$ cat src/rtl/uart_tx_fifo.sv
// rtl/uart_tx_fifo.sv - transmit word FIFO feeding the UART transmitter
// Buffers host words and launches them one at a time, holding each until the transmitter reports done.
module uart_tx_fifo #(
  parameter int DEPTH  = 16,
  parameter int DATA_W = 32,
  parameter int CNT_W  = $clog2(DEPTH) + 1
) (
  input  logic              clk,
  input  logic              rst,
  input  logic              wr_en_i,
  input  logic [DATA_W-1:0] wr_data_i,
  input  logic              flush_i,
  input  logic              clr_overflow_i,
  input  logic              tx_done_i,
  output logic [DATA_W-1:0] tx_data_o,
  output logic              start_tx_o,
  output logic              busy_o,
  output logic              full_o,
  output logic              empty_o,
  output logic [CNT_W-1:0]  count_o,
  output logic              overflow_o
);

  localparam int AW = $clog2(DEPTH);

  localparam logic [0:0] IDLE      = 1'b0;
  localparam logic [0:0] WAIT_DONE = 1'b1;

  logic [DATA_W-1:0] mem [DEPTH];
  logic [AW-1:0]     wr_ptr;
  logic [AW-1:0]     rd_ptr;
  logic [0:0]        state;
  logic              push;
  logic              pop;
  logic              drop;

  assign full_o  = (count_o == CNT_W'(DEPTH));
  assign empty_o = (count_o == '0);

  // Flush outranks both the host write and the launch of a new character.
  assign push = wr_en_i && !full_o && !flush_i;
  assign pop  = (state == IDLE) && !empty_o && !flush_i;
  assign drop = wr_en_i && full_o && !flush_i;

  always_ff @(posedge clk) begin
    if (push) begin
      mem[wr_ptr] <= wr_data_i;
    end
  end

  always_ff @(posedge clk) begin
    if (rst) begin
      wr_ptr  <= '0;
      rd_ptr  <= '0;
      count_o <= '0;
    end else if (flush_i) begin
      wr_ptr  <= '0;
      rd_ptr  <= '0;
      count_o <= '0;
    end else begin
      if (push) begin
        wr_ptr <= wr_ptr + AW'(1);
      end
      if (pop) begin
        rd_ptr <= rd_ptr + AW'(1);
      end
      case ({push, pop})
        2'b10:   count_o <= count_o + CNT_W'(1);
        2'b01:   count_o <= count_o - CNT_W'(1);
        default: count_o <= count_o;
      endcase
    end
  end

  // A dropped write in the same cycle as a clear keeps the flag set.
  always_ff @(posedge clk) begin
    if (rst) begin
      overflow_o <= 1'b0;
    end else if (drop) begin
      overflow_o <= 1'b1;
    end else if (clr_overflow_i) begin
      overflow_o <= 1'b0;
    end
  end

  always_ff @(posedge clk) begin
    if (rst) begin
      state      <= IDLE;
      tx_data_o  <= '0;
      start_tx_o <= 1'b0;
      busy_o     <= 1'b0;
    end else begin
      start_tx_o <= 1'b0;
      case (state)
        IDLE: begin
          if (pop) begin
            tx_data_o  <= mem[rd_ptr];
            start_tx_o <= 1'b1;
            busy_o     <= 1'b1;
            state      <= WAIT_DONE;
          end
        end
        WAIT_DONE: begin
          if (tx_done_i) begin
            busy_o <= 1'b0;
            state  <= IDLE;
          end
        end
        default: state <= IDLE;
      endcase
    end
  end

endmodule

$ cat config.mk
export PLATFORM = ihp-sg13g2
export DESIGN_NAME = uart_tx_fifo
export DESIGN_NICKNAME = d
export VERILOG_FILES = /design/src/rtl/uart_tx_fifo.sv
export SDC_FILE = /design/constraint.sdc
export NUM_CORES = 1
export LEC_CHECK = 0
export BUFFER_PORTS_ARGS = -buffer_cell sg13g2_buf_2
export CORE_ASPECT_RATIO = 0.6
export CORE_MARGIN = 20
export CORE_UTILIZATION = 45
export DETAILED_ROUTE_END_ITERATION = 6
export GPL_ROUTABILITY_DRIVEN = 1
export GPL_TIMING_DRIVEN = 0
export PLACE_DENSITY = 0.67
export SLEW_MARGIN = 20
export SYNTH_ARGS = -nofsm -noshare
export SYNTH_HDL_FRONTEND = slang
export SYNTH_SLANG_ARGS = --single-unit
$ cat constraint.sdc
create_clock -name clk -period 1.47 [get_ports clk]
set_clock_uncertainty 0.05 [all_clocks]
set_input_delay 0.0735 -clock clk [delete_from_list [all_inputs] [get_ports clk]]
set_output_delay 0.0735 -clock clk [all_outputs]
set_load 0.02 [all_outputs]
# Word level (Yosys, flattened, before mapping)
# Memory sizes are Yosys's and may differ from the RTL's. A register that Yosys moved wholly into a read port is not among the register bits.
# Index checks and enable logic that the tools add are counted.
# op_classes
order_cmp	0
n_addsub	4
bitwise	1
mux	11
div_mod_pow	0
multipliers	0
shift	0
eq_ne	5
reduce_logical	16
# ops
operator	n
5-bit one-hot mux with 2 select lines	1
4-bit by 1-bit adder with 4-bit output (second input constant)	2
1-bit two-way mux	8
1-bit logical AND	6
5-bit by 1-bit adder with 5-bit output (second input constant)	1
5-bit == test (second input constant)	1
5-bit zero test	1
5-bit by 1-bit subtractor with 5-bit output (second input constant)	1
2-bit != test (second input constant)	2
1-bit one-hot mux with 2 select lines	2
2-bit AND reduction	2
2-bit nonzero test	2
2-bit OR reduction	2
1-bit zero test	3
2-bit by 1-bit == test with 1-bit output (second input constant)	1
2-bit == test (second input constant)	1
1-bit inverter	1
# totals
ram_bits	512
romBits	0
reg_bits	17
latchBits	0
memories	1
inputBits	38
# memory_table
name	words	width	rd	rd_ports_with_merged_regs	write_ports	line	text
mem	16	32	1	1	1	29	logic [DATA_W-1:0] mem [DEPTH];

# Logic depth before layout (Yosys ltp)
# Gate-level depths: netlist (run 1).
# depth
depth_word	6
depth_mapped	9
mapped_depth_nobuf	5

# Worst setup path after synthesis (run 1)
# Ideal clock, no wire load.
# synth_path
path_type	flip-flop to flip-flop
start	register count_o[0]
end	memory mem[10][10]
path_stages_with_launch	10
arrival_time_ns	1.201
synth_period_minus_slack_ns	1.370
n_path_buf	5
slack_ns	0.100
path_cell_list	dfrbpq_1 > buf_16 > or4_2 > buf_2 > o21ai_1 > buf_2 > nor4_1 > buf_4 > buf_8 > mux2_1
# synth_between
elab_chain_len	6
# synth_lines
item	line	text
start: declaration	20	output logic [CNT_W-1:0] count_o,
start signal: assignment	68	2'b10: count_o <= count_o + CNT_W'(1);
start signal: assignment	69	2'b01: count_o <= count_o - CNT_W'(1);
start signal: assignment	70	default: count_o <= count_o;
5-bit == test	37	assign full_o = (count_o == CNT_W'(DEPTH));
1-bit zero test	41	assign push = wr_en_i && !full_o && !flush_i;
1-bit logical AND (2 in series)	41	
1-bit two-way mux	46	if (push) begin
1-bit two-way mux (not written as such)	47	mem[wr_ptr] <= wr_data_i;
end: declaration	29	
# No other way between the ends.

# Final worst setup path (run 1)
# layout_path
start	register count_o[1]
end	register count_o[0]
# layout_between
elab_chain_len	6
# layout_lines
item	line	text
5-bit == test / 5-bit zero test (equally long branches)	37, 38	
1-bit zero test, on equally long branches	41, 42	
1-bit logical AND, on equally long branches (2 in series)	41, 42	
2-bit by 1-bit == test with 1-bit output / 2-bit == test (equally long branches)	67	case ({push, pop})
5-bit one-hot mux with 2 select lines / 2-bit nonzero test (equally long branches)	n/a	
# Several ways; a longest one is shown, not always the timed one.
# A chain may end at the register's enable or synchronous reset.

==> results by group, run 1 <==
Timing
  – Slew @ Worst Pin: 0.388 ns
  – Fin crit share: 98.0%
  – Fmax: 694 MHz
  – Worst setup margin: 0.0296 ns
  – Pins over their fanout limit: 1
  – Final Hold Fails: 0
  – Max-slew violations: 0
  – Final setup TNS: 0 ns
  – Tmin final: 1.44 ns
  – Hold_ws: 0.0712 ns
  – Worst relative slew slack: 84.5%
  – RSZ-0062 raised after global routing: true
  – Final setup vio count: 0

Synthesis
  – Synthesized area per cell: 28.6 sq um
  – Most frequent cell after synthesis: dfrbpq_1
  – Dominant cells by area after synthesis: dfrbpq_1 (57%), mux2_1 (16%), mux4_1 (10%)
  – #FFs+latches synth: 561
  – Synth Flop Type: dfrbpq_1
  – Largest area contributor in the netlist: dfrbpq_1
  – Synth top area share: 57.0%
  – Yosys cell types: 35
  – Synth Cell Area: 0.0483 sq mm
  – Synth top cells by count: dfrbpq_1 (561), mux2_1 (438), mux4_1 (128)
  – Sequential fraction of the synthesis area: 57.0%
  – YS warnings: 1
  – Cells after synthesis: 1688

Critical path
  – Startpoint types: flop
  – R2R Setup Slk: 0.03 ns
  – CP Max Fanout: 6
  – CP most frequent cell: buf_1
  – CP required: between 1.5 and 2 ns
  – CP endpoint kind: flop
  – Critical-path cell list: nor4_2 -> buf_2 -> buf_1 -> buf_1 -> buf_1 -> buf_1 -> a21oi_2 -> xnor2_1 -> mux2_1
  – Worst path max stage delay: 0.21 ns
  – Setup CP Type: flop to flop
  – WP data arrival: 1.60 ns
  – Crit-path slowest cell: dfrbpq_2

Placed design
  – DP HPWL: roughly 82000 um
  – GP Congestion: 0.477
  – Worst slack, placed: -0.995 ns
  – # port buffers: 45
  – Dpl cells: between 2000 and 2500

Floorplan
  – Die Wd: ~460 um
  – Total core area: 0.105 sq mm
  – Die Height: 294 um
  – Tap cell count: 0
  – Row Count: 66
  – Io pins: 80
  – Initial core utilization: a little under half
  – Die area: 0.136 sq mm

Finish
  – Finished Layout Cells: 2653
  – Filler Cells Inserted: 4742
  – Nets: 2682
  – Register area: roughly 0.027 sq mm
  – Proportion of layout cells with a drive suffix above 1: roughly a fifth
  – Area of the multi-input gates: 0.0171 sq mm
  – Layout area overhead: 31.0%
  – Ant diodes: 0

Clock tree
  – Clock edge transition at the registers on the reported setup and hold paths: around 0.030 ns
  – CTS Buffer Depth: 3
  – CTS Buf Count: about 90
  – TritonCTS clock tree: done
  – Clock sink count: 561
  – H-tree depth: 4
  – Clock root cell: buf_16
  – Clk Latency, worst-skew pair: between 0.3 and 0.4 ns

Outcome
  – Failing checks: fanout limit
  – Outcome: finished, violations left

Routing
  – Routed vias: 15800
  – # DRC: 0
  – Final ANT Viol Nets: 0
  – DRT iter0 DRCs: 724
  – DR pass1 iterations: 4
  – Average wire per standard cell: approximately 40 um
  – Via/cell ratio: 5.95
  – Post-Route WL: 106000 um

GRT
  – Remaining global-route overflow: 0
  – All-Layer GR Usage: 9.99%
  – Pin count of the biggest net entering global routing: 17
  – Number of global-route vias before repair: 17600
  – First-pass GRT wire length: 151000 um
  – Antenna violations before repair: 0

Run
  – MaxCap Viol Count: 0

Min path
  – Worst hold-check path type: input pin to flop

Power and ir drop
  – Leakage: 3250 nW
  – Power Density: just under 600 mW/mm^2
  – Total power: 37.7 mW
  – Maximum VDD drop: 0.0109 V
-- state kept, by name (all words and copies together) (netlist names) --
signal / cells
tx_data_o: 32
mem: 512
state: 1
rd_ptr: 4
busy_o: 1
overflow_o: 1
wr_ptr: 4
start_tx_o: 1
count_o: 5
-- logic make-up after synthesis --
group                     after synthesis  synth area share, %
muxes                                 646                 29.9
DFF                                   561                 57.0
buffers and inverters                 220                 7.73
AOI/OAI and AO/OA                     149                 3.31
and+or+nand+nor                       108                 2.02
xor gates and xnor gates                3               0.0902
other                                   1               0.0150
-- cells in the final DEF, fill, tap and decap left out, types with 4 or more instances in the layout --
cell type      instances
a22oi_1               65
mux2_1               438
buf_8                 82
tiehi                561
buf_4                 38
buf_2                 84
dfrbpq_1             556
mux4_1               128
inv_1                  8
mux2_2                80
nor4_2                 5
a21o_1                32
dfrbpq_2               5
buf_16               209
nand2_1               36
nor2b_1                4
dlygate4sd3_1         35
nand3_1               12
a21oi_1               37
o21ai_1               11
nor2_1                16
buf_1                166
nand4_1               11
-- critical path, delay by kind of cell, from the launching register on --
family          cells  cell delay (ns)
compound gates      1             0.13
simple gates        1             0.18
xor+xnor            1             0.11
mux                 1             0.18
buf+inv             5             0.46
flops               1             0.21
-- per-layer routing --
metal / wire [um] / GRT usage [%] / vias to the layer above / share of wire, %
Metal1: - / - / 8147 / -
Metal2: 48600 / 20.4 / 7436 / 46
Metal3: 56400 / 19.5 / 197 / 53
Metal4: 1180 / 0.0808 / 6 / 1.1
Metal5: 15 / 0 / - / 0.014
-- layout make-up --
cell class / count / area share (%)
plain buffers: 203 / 6.37
clock buffers: 98 / 7.03
clock inverters: 1 / 0.00861
inverters: 10 / 0.100
multi-input cells: 906 / 27.0
flip-flops and latches: 561 / 43.5
tie cells: 561 / 6.44
repair buffers: 313 / 9.54
-- worst paths after layout --
kind,startpoint,endpoint,cells after the start
worst min register to register,tx_data_o[3],tx_data_o[3],2
worst min-delay path,flush_i,overflow_o,5
worst max-delay path,count_o[1],count_o[0],9
worst max register to register,count_o[1],count_o[0],9
-- report_power, final --
part           internal [mW]  total [mW]  switching (mW)
combinational          0.883        1.70           0.817
sequential              21.3        21.5           0.177
clock                   9.67        14.5            4.87
-- repair_timing --
item,4_1_cts,5_1_grt
pin swaps,17,18
endpoints found under the setup margin,555,494
endpoints found under the hold margin,190,0
setup buffers,67,33
resized for setup,380,56
hold buffers,35,0
-- metrics by stage --
stage	instance area [sq um]	utilization, %
after floorplan	52300	-
after global placement	52700	50.0
after detailed placement	53700	51.0
after CTS	62600	59.4
after global routing	63200	60.0
final	63200	60.0
(Power assumes the default switching activity.)
==> inputs of run 2 (changes only) <==
--- a/config.mk
+++ b/config.mk
@@ -9,6 +9,7 @@
 export CORE_ASPECT_RATIO = 0.6
 export CORE_MARGIN = 20
 export CORE_UTILIZATION = 45
+export CTS_BUF_LIST = sg13g2_buf_4 sg13g2_buf_8
 export DETAILED_ROUTE_END_ITERATION = 6
 export GPL_ROUTABILITY_DRIVEN = 1
 export GPL_TIMING_DRIVEN = 0
==> run 2 against run 1 <==
The run still ends with fanout limit unresolved. Die area is the same. Via count shrank 0.73%. Sequential power is essentially flat. Critical endpoint is now count_o[1]. Setup slack lost 0.025 ns. Critical path depth is the same. Hold slack lost 0.011 ns. Routed wire length shrank 0.98%. Combinational power shrank 2%. Global-route usage shrank 0.075 points. Cell count shrank 0.45%.
==> results by group, run 2 (synthesized netlist as in run 1, its figures left out) <==
Outcome
  – Outcome: finished, violations left (unchanged)
  – Failing checks: fanout limit (unchanged)

Floorplan
  – Tap cell count: 0 (unchanged)
  – Die Height: 294 um (unchanged)
  – Io pins: 80 (unchanged)
  – Initial core utilization: 45.8% (unchanged)
  – Die Wd: 463 um (unchanged)
  – Die area: 0.136 sq mm (unchanged)
  – Total core area: 0.105 sq mm (unchanged)
  – Row Count: 66 (unchanged)

Min path
  – Min-Delay Path Depth: 5 (unchanged)
  – Min-Delay Startpoint: wr_en_i (was flush_i)
  – Worst hold-check path type: input pin to flop (unchanged)
  – Worst hold endpoint: overflow_o (unchanged)

Timing
  – Fmax: 682 MHz (was 694 MHz)
  – Final setup vio count: 0 (unchanged)
  – Final Hold Fails: 0 (unchanged)
  – Fin crit share: 99.7% (was 98.0%)
  – Hold_ws: 0.0600 ns (was 0.0712 ns)
  – Max-slew violations: 0 (unchanged)
  – Slew @ Worst Pin: 0.353 ns (was 0.388 ns)
  – Pins over their fanout limit: 1 (unchanged)
  – Tmin final: 1.47 ns (was 1.44 ns)
  – RSZ-0062 raised after global routing: true (unchanged)
  – Worst relative slew slack: 85.9% (was 84.5%)

Finish
  – Proportion of layout cells with a drive suffix above 1: 19.2% (was 19.5%)
  – Layout area overhead: 25.5% (was 31.0%)
  – Ant diodes: 0 (unchanged)
  – Post-layout instance area: 0.0606 sq mm (was 0.0632 sq mm)
  – Post-layout util: 57.5% (was 60.0%)
  – Most frequent cells in the layout: tiehi (561), dfrbpq_1 (556), mux2_1 (438) (unchanged)
  – Finished Layout Cells: 2641 (was 2653)
  – Largest Register: mem (unchanged)
  – Nets: 2670 (was 2682)
  – Max reg flops: 512 (unchanged)
  – Filler Cells Inserted: 4982 (was 4742)
  – Most common cell after layout, fill and taps aside: tiehi (unchanged)
  – Regs by FF count: mem: 512 flops, tx_data_o: 32 flops, count_o: 5 flops (unchanged)

Critical path
  – WP data arrival: 1.63 ns (was 1.60 ns)
  – Critical-path cell list: nor4_2 -> buf_2 -> buf_1 -> buf_1 -> buf_1 -> buf_1 -> a21oi_2 -> o21ai_1 -> nand4_1 (was nor4_2 -> buf_2 -> buf_1 -> buf_1 -> buf_1 -> buf_1 -> a21oi_2 -> xnor2_1 -> mux2_1)
  – Crit Reg-Reg Endpoint: count_o[1] (was count_o[0])
  – CP endpoint kind: flop (unchanged)
  – Cell count of the worst reg-to-reg path: 9 (unchanged)
  – R2R Setup Slk: 0.005 ns (was 0.03 ns)
  – Worst path max stage delay: 0.21 ns (about the same)
  – Setup CP Type: flop to flop (unchanged)
  – CP Max Fanout: 6 (unchanged)
  – Crit-path slowest cell: dfrbpq_2 (unchanged)
  – CP most frequent cell: buf_1 (unchanged)
  – CP required: 1.63 ns (about the same)
  – Reg-to-Reg Start: count_o[2] (was count_o[1])
  – Startpoint types: flop (unchanged)

Routing
  – DR WL Metal4: 1060 um (was 1180 um)
  – Post-Route WL: 105000 um (was 106000 um)
  – Wl on Metal2: 47800 um (was 48600 um)
  – Metal3 wire length: 56300 um (was 56400 um)
  – Via/cell ratio: 5.93 (was 5.95)
  – Final ANT Viol Nets: 0 (unchanged)
  – Average wire per standard cell: 39.8 um (was 40.0 um)
  – # DRC: 0 (unchanged)
  – Routed vias: 15700 (was 15800)
  – DR pass1 iterations: 5 (was 4)
  – DRT iter0 DRCs: 654 (was 724)

Power and ir drop
  – Maximum VDD drop: 0.00598 V (was 0.0109 V)
  – Leakage: 3330 nW (was 3250 nW)
  – Power Density: 529 mW/mm^2 (was 597 mW/mm^2)

GRT
  – Pin count of the biggest net entering global routing: 17 (unchanged)
  – Number of global-route vias before repair: 17400 (was 17600)
  – Remaining global-route overflow: 0 (unchanged)
  – First-pass GRT wire length: 150000 um (was 151000 um)
  – Antenna violations before repair: 0 (unchanged)
  – All-Layer GR Usage: 9.92% (was 9.99%)

Placed design
  – # port buffers: 45 (unchanged)
  – GP Congestion: 0.477 (unchanged)
  – DP HPWL: 81900 um (unchanged)
  – DP Area: 0.0537 sq mm (unchanged)
  – Dpl cells: 2428 (unchanged)

Clock tree
  – Clock sink count: 561 (unchanged)
  – Clock edge transition at the registers on the reported setup and hold paths: 0.03 ns (about the same)
  – TritonCTS clock tree: done (unchanged)
  – Clk Latency, worst-skew pair: 0.36 ns (was 0.34 ns)
  – CTS Buf Count: 88 (unchanged)
  – Clock root cell: buf_8 (was buf_16)
  – H-tree depth: 4 (unchanged)
  – CTS Buffer Depth: 3 (unchanged)

Run
  – MaxCap Viol Count: 0 (unchanged)
run 2: how the worst max path moves through the flow:
stage / depth (start not counted) / startpoint / slack (ns) / to
6_report: 9 / count_o[2] / 0.005 / count_o[1]
5_1_grt: 9 / count_o[2] / -0.05 / mem[1][4]
4_1_cts: 9 / count_o[0] / -0.03 / mem[11][9]
3_5_place_dp: 11 / count_o[2] / -0.99 / tx_data_o[12]
3_3_place_gp: 7 / rd_ptr[2] / -0.28 / tx_data_o[28]
2_1_floorplan: 9 / count_o[0] / 0.1 / mem[10][10]
run 2: power by group:
group	internal [mW]	switching, mW	total (mW)
logic	0.852	0.809	1.66
clock network	4.87	4.05	8.92
registers	21.3	0.177	21.4
run 2: repair_timing:
item / in CTS / in global routing
resized for setup: 365 / 56
endpoints found under the setup margin: 555 / 471
cloned: 0 / 0
setup buffers: 55 / 31
pin swaps: 16 / 21
endpoints found under the hold margin: 196 / 0
hold buffers: 36 / 0
run 2: per-layer routing:
metal	part of all wire [%]	global-route usage, %	vias to the layer above
Metal5	0.041	0	-
Metal2	45	20.1	7345
Metal1	-	-	8148
Metal4	1.0	0.0404	3
Metal3	54	19.5	174
run 2: per-stage QoR:
stage | setup slack (ns) | TNS [ns] | power [mW]
after detailed placement | -0.995 | -260.94 | 23.1
after CTS | -0.0297 | -0.650 | 32.0
final | 0.00470 | 0 | 32.0
after global placement | -0.276 | -14.14 | 23.0
after floorplan | 0.0996 | 0 | 22.7
after global routing | -0.0509 | -3.61 | 32.7
run 2: final cells by class:
| type | count | area, sq um | area share (%) |
|---|---|---|---|
| buffer | 203 | 4020 | 6.64 |
| clock buffer | 97 | 2290 | 3.78 |
| clock inverter | 2 | 23.6 | 0.0389 |
| inverter | 10 | 63.5 | 0.105 |
| multi-input combinational | 906 | 17100 | 28.2 |
| sequential | 561 | 27500 | 45.4 |
| tie | 561 | 4070 | 6.72 |
| timing repair buffer | 301 | 5520 | 9.12 |
run 2: critical path: cells and delay by family, from the launching register on:
| family | cells | cell delay, ns |
|---|---|---|
| buffers and inverters | 5 | 0.46 |
| DFF | 1 | 0.21 |
| AOI/OAI and AO/OA | 2 | 0.26 |
| and+or+nand+nor | 2 | 0.35 |
==> inputs of run 3 (changes only) <==
--- a/config.mk
+++ b/config.mk
@@ -8,12 +8,12 @@
 export BUFFER_PORTS_ARGS = -buffer_cell sg13g2_buf_2
 export CORE_ASPECT_RATIO = 0.6
 export CORE_MARGIN = 20
-export CORE_UTILIZATION = 45
+export CORE_UTILIZATION = 30
 export CTS_BUF_LIST = sg13g2_buf_4 sg13g2_buf_8
 export DETAILED_ROUTE_END_ITERATION = 6
 export GPL_ROUTABILITY_DRIVEN = 1
 export GPL_TIMING_DRIVEN = 0
-export PLACE_DENSITY = 0.67
+export PLACE_DENSITY = 0.49
 export SLEW_MARGIN = 20
 export SYNTH_ARGS = -nofsm -noshare
 export SYNTH_HDL_FRONTEND = slang
==> run 3 against run 2 <==
The flow still finishes with violations (fanout limit). Utilization decreased by 18 points. Flip-flop and latch count unchanged. Routed wire length increased by 9.5%. Critical path depth increased by 1. Register-to-register slack about the same. Via count decreased by 0.23%. Global-route usage decreased by 2.4 points. Critical endpoint is now mem[1][3]. Sequential share of layout area decreased by 1.1 points. Non-clock buffer count increased by 22. Clock power increased by 1%. Critical path type unchanged.
==> results by group, run 3 (synthesized netlist as in run 1, its figures left out) <==
Routing
  – DR pass1 iterations: 5 (unchanged)
  – Metal3 wire length: 61700 um (was 56300 um)
  – Average wire per standard cell: 43.2 um (was 39.8 um)
  – DR WL Metal4: 935 um (was 1060 um)
  – Final ANT Viol Nets: 0 (unchanged)
  – Post-Route WL: 115000 um (was 105000 um)
  – Via/cell ratio: 5.87 (was 5.93)
  – DRT iter0 DRCs: 549 (was 654)
  – Wl on Metal2: 52100 um (was 47800 um)
  – # DRC: 0 (unchanged)
  – Routed vias: 15600 (was 15700)

GRT
  – Number of global-route vias before repair: 17500 (was 17400)
  – First-pass GRT wire length: 160000 um (was 150000 um)
  – Antenna violations before repair: 0 (unchanged)
  – Remaining global-route overflow: 0 (unchanged)
  – All-Layer GR Usage: 7.55% (was 9.92%)
  – Pin count of the biggest net entering global routing: 17 (unchanged)

Floorplan
  – Die Wd: 558 um (was 463 um)
  – Io pins: 80 (unchanged)
  – Die area: 0.196 sq mm (was 0.136 sq mm)
  – Tap cell count: 0 (unchanged)
  – Row Count: 81 (was 66)
  – Total core area: 0.158 sq mm (was 0.105 sq mm)
  – Die Height: 351 um (was 294 um)
  – Initial core utilization: 30.5% (was 45.8%)

Finish
  – Layout area overhead: 28.8% (was 25.5%)
  – Max reg flops: 512 (unchanged)
  – Nets: 2692 (was 2670)
  – Post-layout instance area: 0.0621 sq mm (was 0.0606 sq mm)
  – Ant diodes: 0 (unchanged)
  – Largest Register: mem (unchanged)
  – Proportion of layout cells with a drive suffix above 1: 20.5% (was 19.2%)
  – Most common cell after layout, fill and taps aside: tiehi (unchanged)
  – Regs by FF count: mem: 512 flops, tx_data_o: 32 flops, count_o: 5 flops (unchanged)
  – Most frequent cells in the layout: tiehi (561), dfrbpq_1 (553), mux2_1 (438) (was tiehi (561), dfrbpq_1 (556), mux2_1 (438))
  – Finished Layout Cells: 2663 (was 2641)

Critical path
  – WP data arrival: 1.67 ns (was 1.63 ns)
  – CP required: 1.67 ns (was 1.63 ns)
  – R2R Setup Slk: 0.0005 ns (was 0.005 ns)
  – CP Max Fanout: 8 (was 6)
  – Cell count of the worst reg-to-reg path: 10 (was 9)
  – CP endpoint kind: flop (unchanged)
  – Reg-to-Reg Start: count_o[0] (was count_o[2])
  – Startpoint types: flop (unchanged)
  – Crit Reg-Reg Endpoint: mem[1][3] (was count_o[1])
  – Setup CP Type: flop to flop (unchanged)

Clock tree
  – Clock root cell: buf_8 (unchanged)
  – Clock sink count: 561 (unchanged)
  – TritonCTS clock tree: done (unchanged)
  – Clk Latency, worst-skew pair: 0.39 ns (was 0.36 ns)
  – CTS Buffer Depth: 3 (unchanged)
  – Clock edge transition at the registers on the reported setup and hold paths: 0.03 ns (about the same)
  – CTS Buf Count: 88 (unchanged)
  – H-tree depth: 4 (unchanged)

Min path
  – Worst hold endpoint: tx_data_o[9] (was overflow_o)
  – Min-Delay Path Depth: 3 (was 5)
  – Min-Delay Startpoint: rst (was wr_en_i)
  – Worst hold-check path type: input pin to flop (unchanged)

Placed design
  – Dpl cells: 2428 (unchanged)
  – # port buffers: 45 (unchanged)
  – GP Congestion: 0.458 (was 0.477)
  – DP Area: 0.0537 sq mm (unchanged)
  – DP HPWL: 89300 um (was 81900 um)

Run
  – MaxCap Viol Count: 0 (unchanged)

Power and ir drop
  – Flop pwr share: 66.6% (was 67.0%)
  – Power share of the combinational group: 5.3% (was 5.2%)
  – Internal power: 27.0 mW (about the same)
  – Maximum VDD drop: 0.00772 V (was 0.00598 V)
  – Sw Share: 15.9% (was 15.7%)
  – Psw: 5.12 mW (was 5.03 mW)
  – Clock power frac: 28.0% (was 27.9%)
  – Leakage: 6540 nW (was 3330 nW)
  – Power Density: 518 mW/mm^2 (was 529 mW/mm^2)

Timing
  – Slew @ Worst Pin: 0.423 ns (was 0.353 ns)
  – Hold_ws: 0.100 ns (was 0.0600 ns)
  – Fmax: 681 MHz (was 682 MHz)
  – Worst relative slew slack: 83.1% (was 85.9%)
  – Fin crit share: 100% (was 99.7%)
  – Final Hold Fails: 0 (unchanged)
  – Final setup TNS: 0 ns (unchanged)
  – Pins over their fanout limit: 1 (unchanged)
  – Tmin final: 1.47 ns (about the same)
  – RSZ-0062 raised after global routing: true (unchanged)
  – Final setup vio count: 0 (unchanged)
  – Max-slew violations: 0 (unchanged)

Outcome
  – Failing checks: fanout limit (unchanged)
  – Outcome: finished, violations left (unchanged)
## run 3: cell types whose count changed in the layout (fill, tap and decap cells not counted), sizes merged
cell / change
buf: +20
dlygate4sd3: +2
## run 3: per-stage QoR
step,setup slack [ns],power (mW),utilization (%)
3_3_place_gp,-0.435,23.1,33.3
3_5_place_dp,-1.06,23.2,33.9
6_report,0.000509,32.2,39.2
2_1_floorplan,0.0996,22.7,-
5_1_grt,-0.0990,33.0,39.2
4_1_cts,-0.0320,32.2,37.9
## run 3: how the worst max path moves through the flow
stage | startpoint | to | slack, ns | cells past startpoint
floorplan | count_o[0] | mem[10][10] | 0.1 | 9
global placement | rd_ptr[2] | tx_data_o[29] | -0.44 | 7
detailed placement | count_o[2] | tx_data_o[27] | -1.06 | 11
CTS | count_o[2] | mem[12][20] | -0.03 | 10
global route | count_o[0] | mem[12][13] | -0.1 | 11
finish | count_o[0] | mem[1][3] | 0.0005 | 10
## run 3: timing repair
action | in CTS | in global routing
pin swaps | 22 | 29
gates resized for setup | 394 | 127
hold buffers | 37 | 1
setup buffers | 51 | 53
setup endpoints to repair | 556 | 467
endpoints found under the hold margin | 215 | 7
## run 3: critical path, stage by stage, from the launching register on
cell	delay [ns]
dfrbpq_2	0.20
buf_16	0.08
nor4_2	0.17
buf_1	0.12
a21oi_2	0.07
buf_8	0.09
nand3_1	0.08
buf_8	0.14
buf_16	0.09
buf_16	0.08
mux2_1	0.16
## run 3: cell type report
cell class	instances	area, sq um
buffer	205	4390
fill	9226	96300
timing repair buffer	321	6670
sequential	561	27500
inverter	10	68.9
clock inverter	2	23.6
clock buffer	97	2290
multi-input combinational	906	17100
tie	561	4070
## run 3: layer usage
metal   GRT usage [%]  share of wire, %
Metal4         0.0618              0.81
Metal2           14.8                45
Metal5         0.0910              0.42
Metal3           15.1                54
## run 3: power groups by stage
stage                     Clock, mW  Sequential (mW)  Combinational, mW
after global placement            0             21.6               1.44
after detailed placement          0             21.7               1.50
after floorplan                   0             21.6               1.08
after global routing           9.69             21.4               1.87
after CTS                      9.12             21.4               1.64
final                          9.02             21.4               1.71
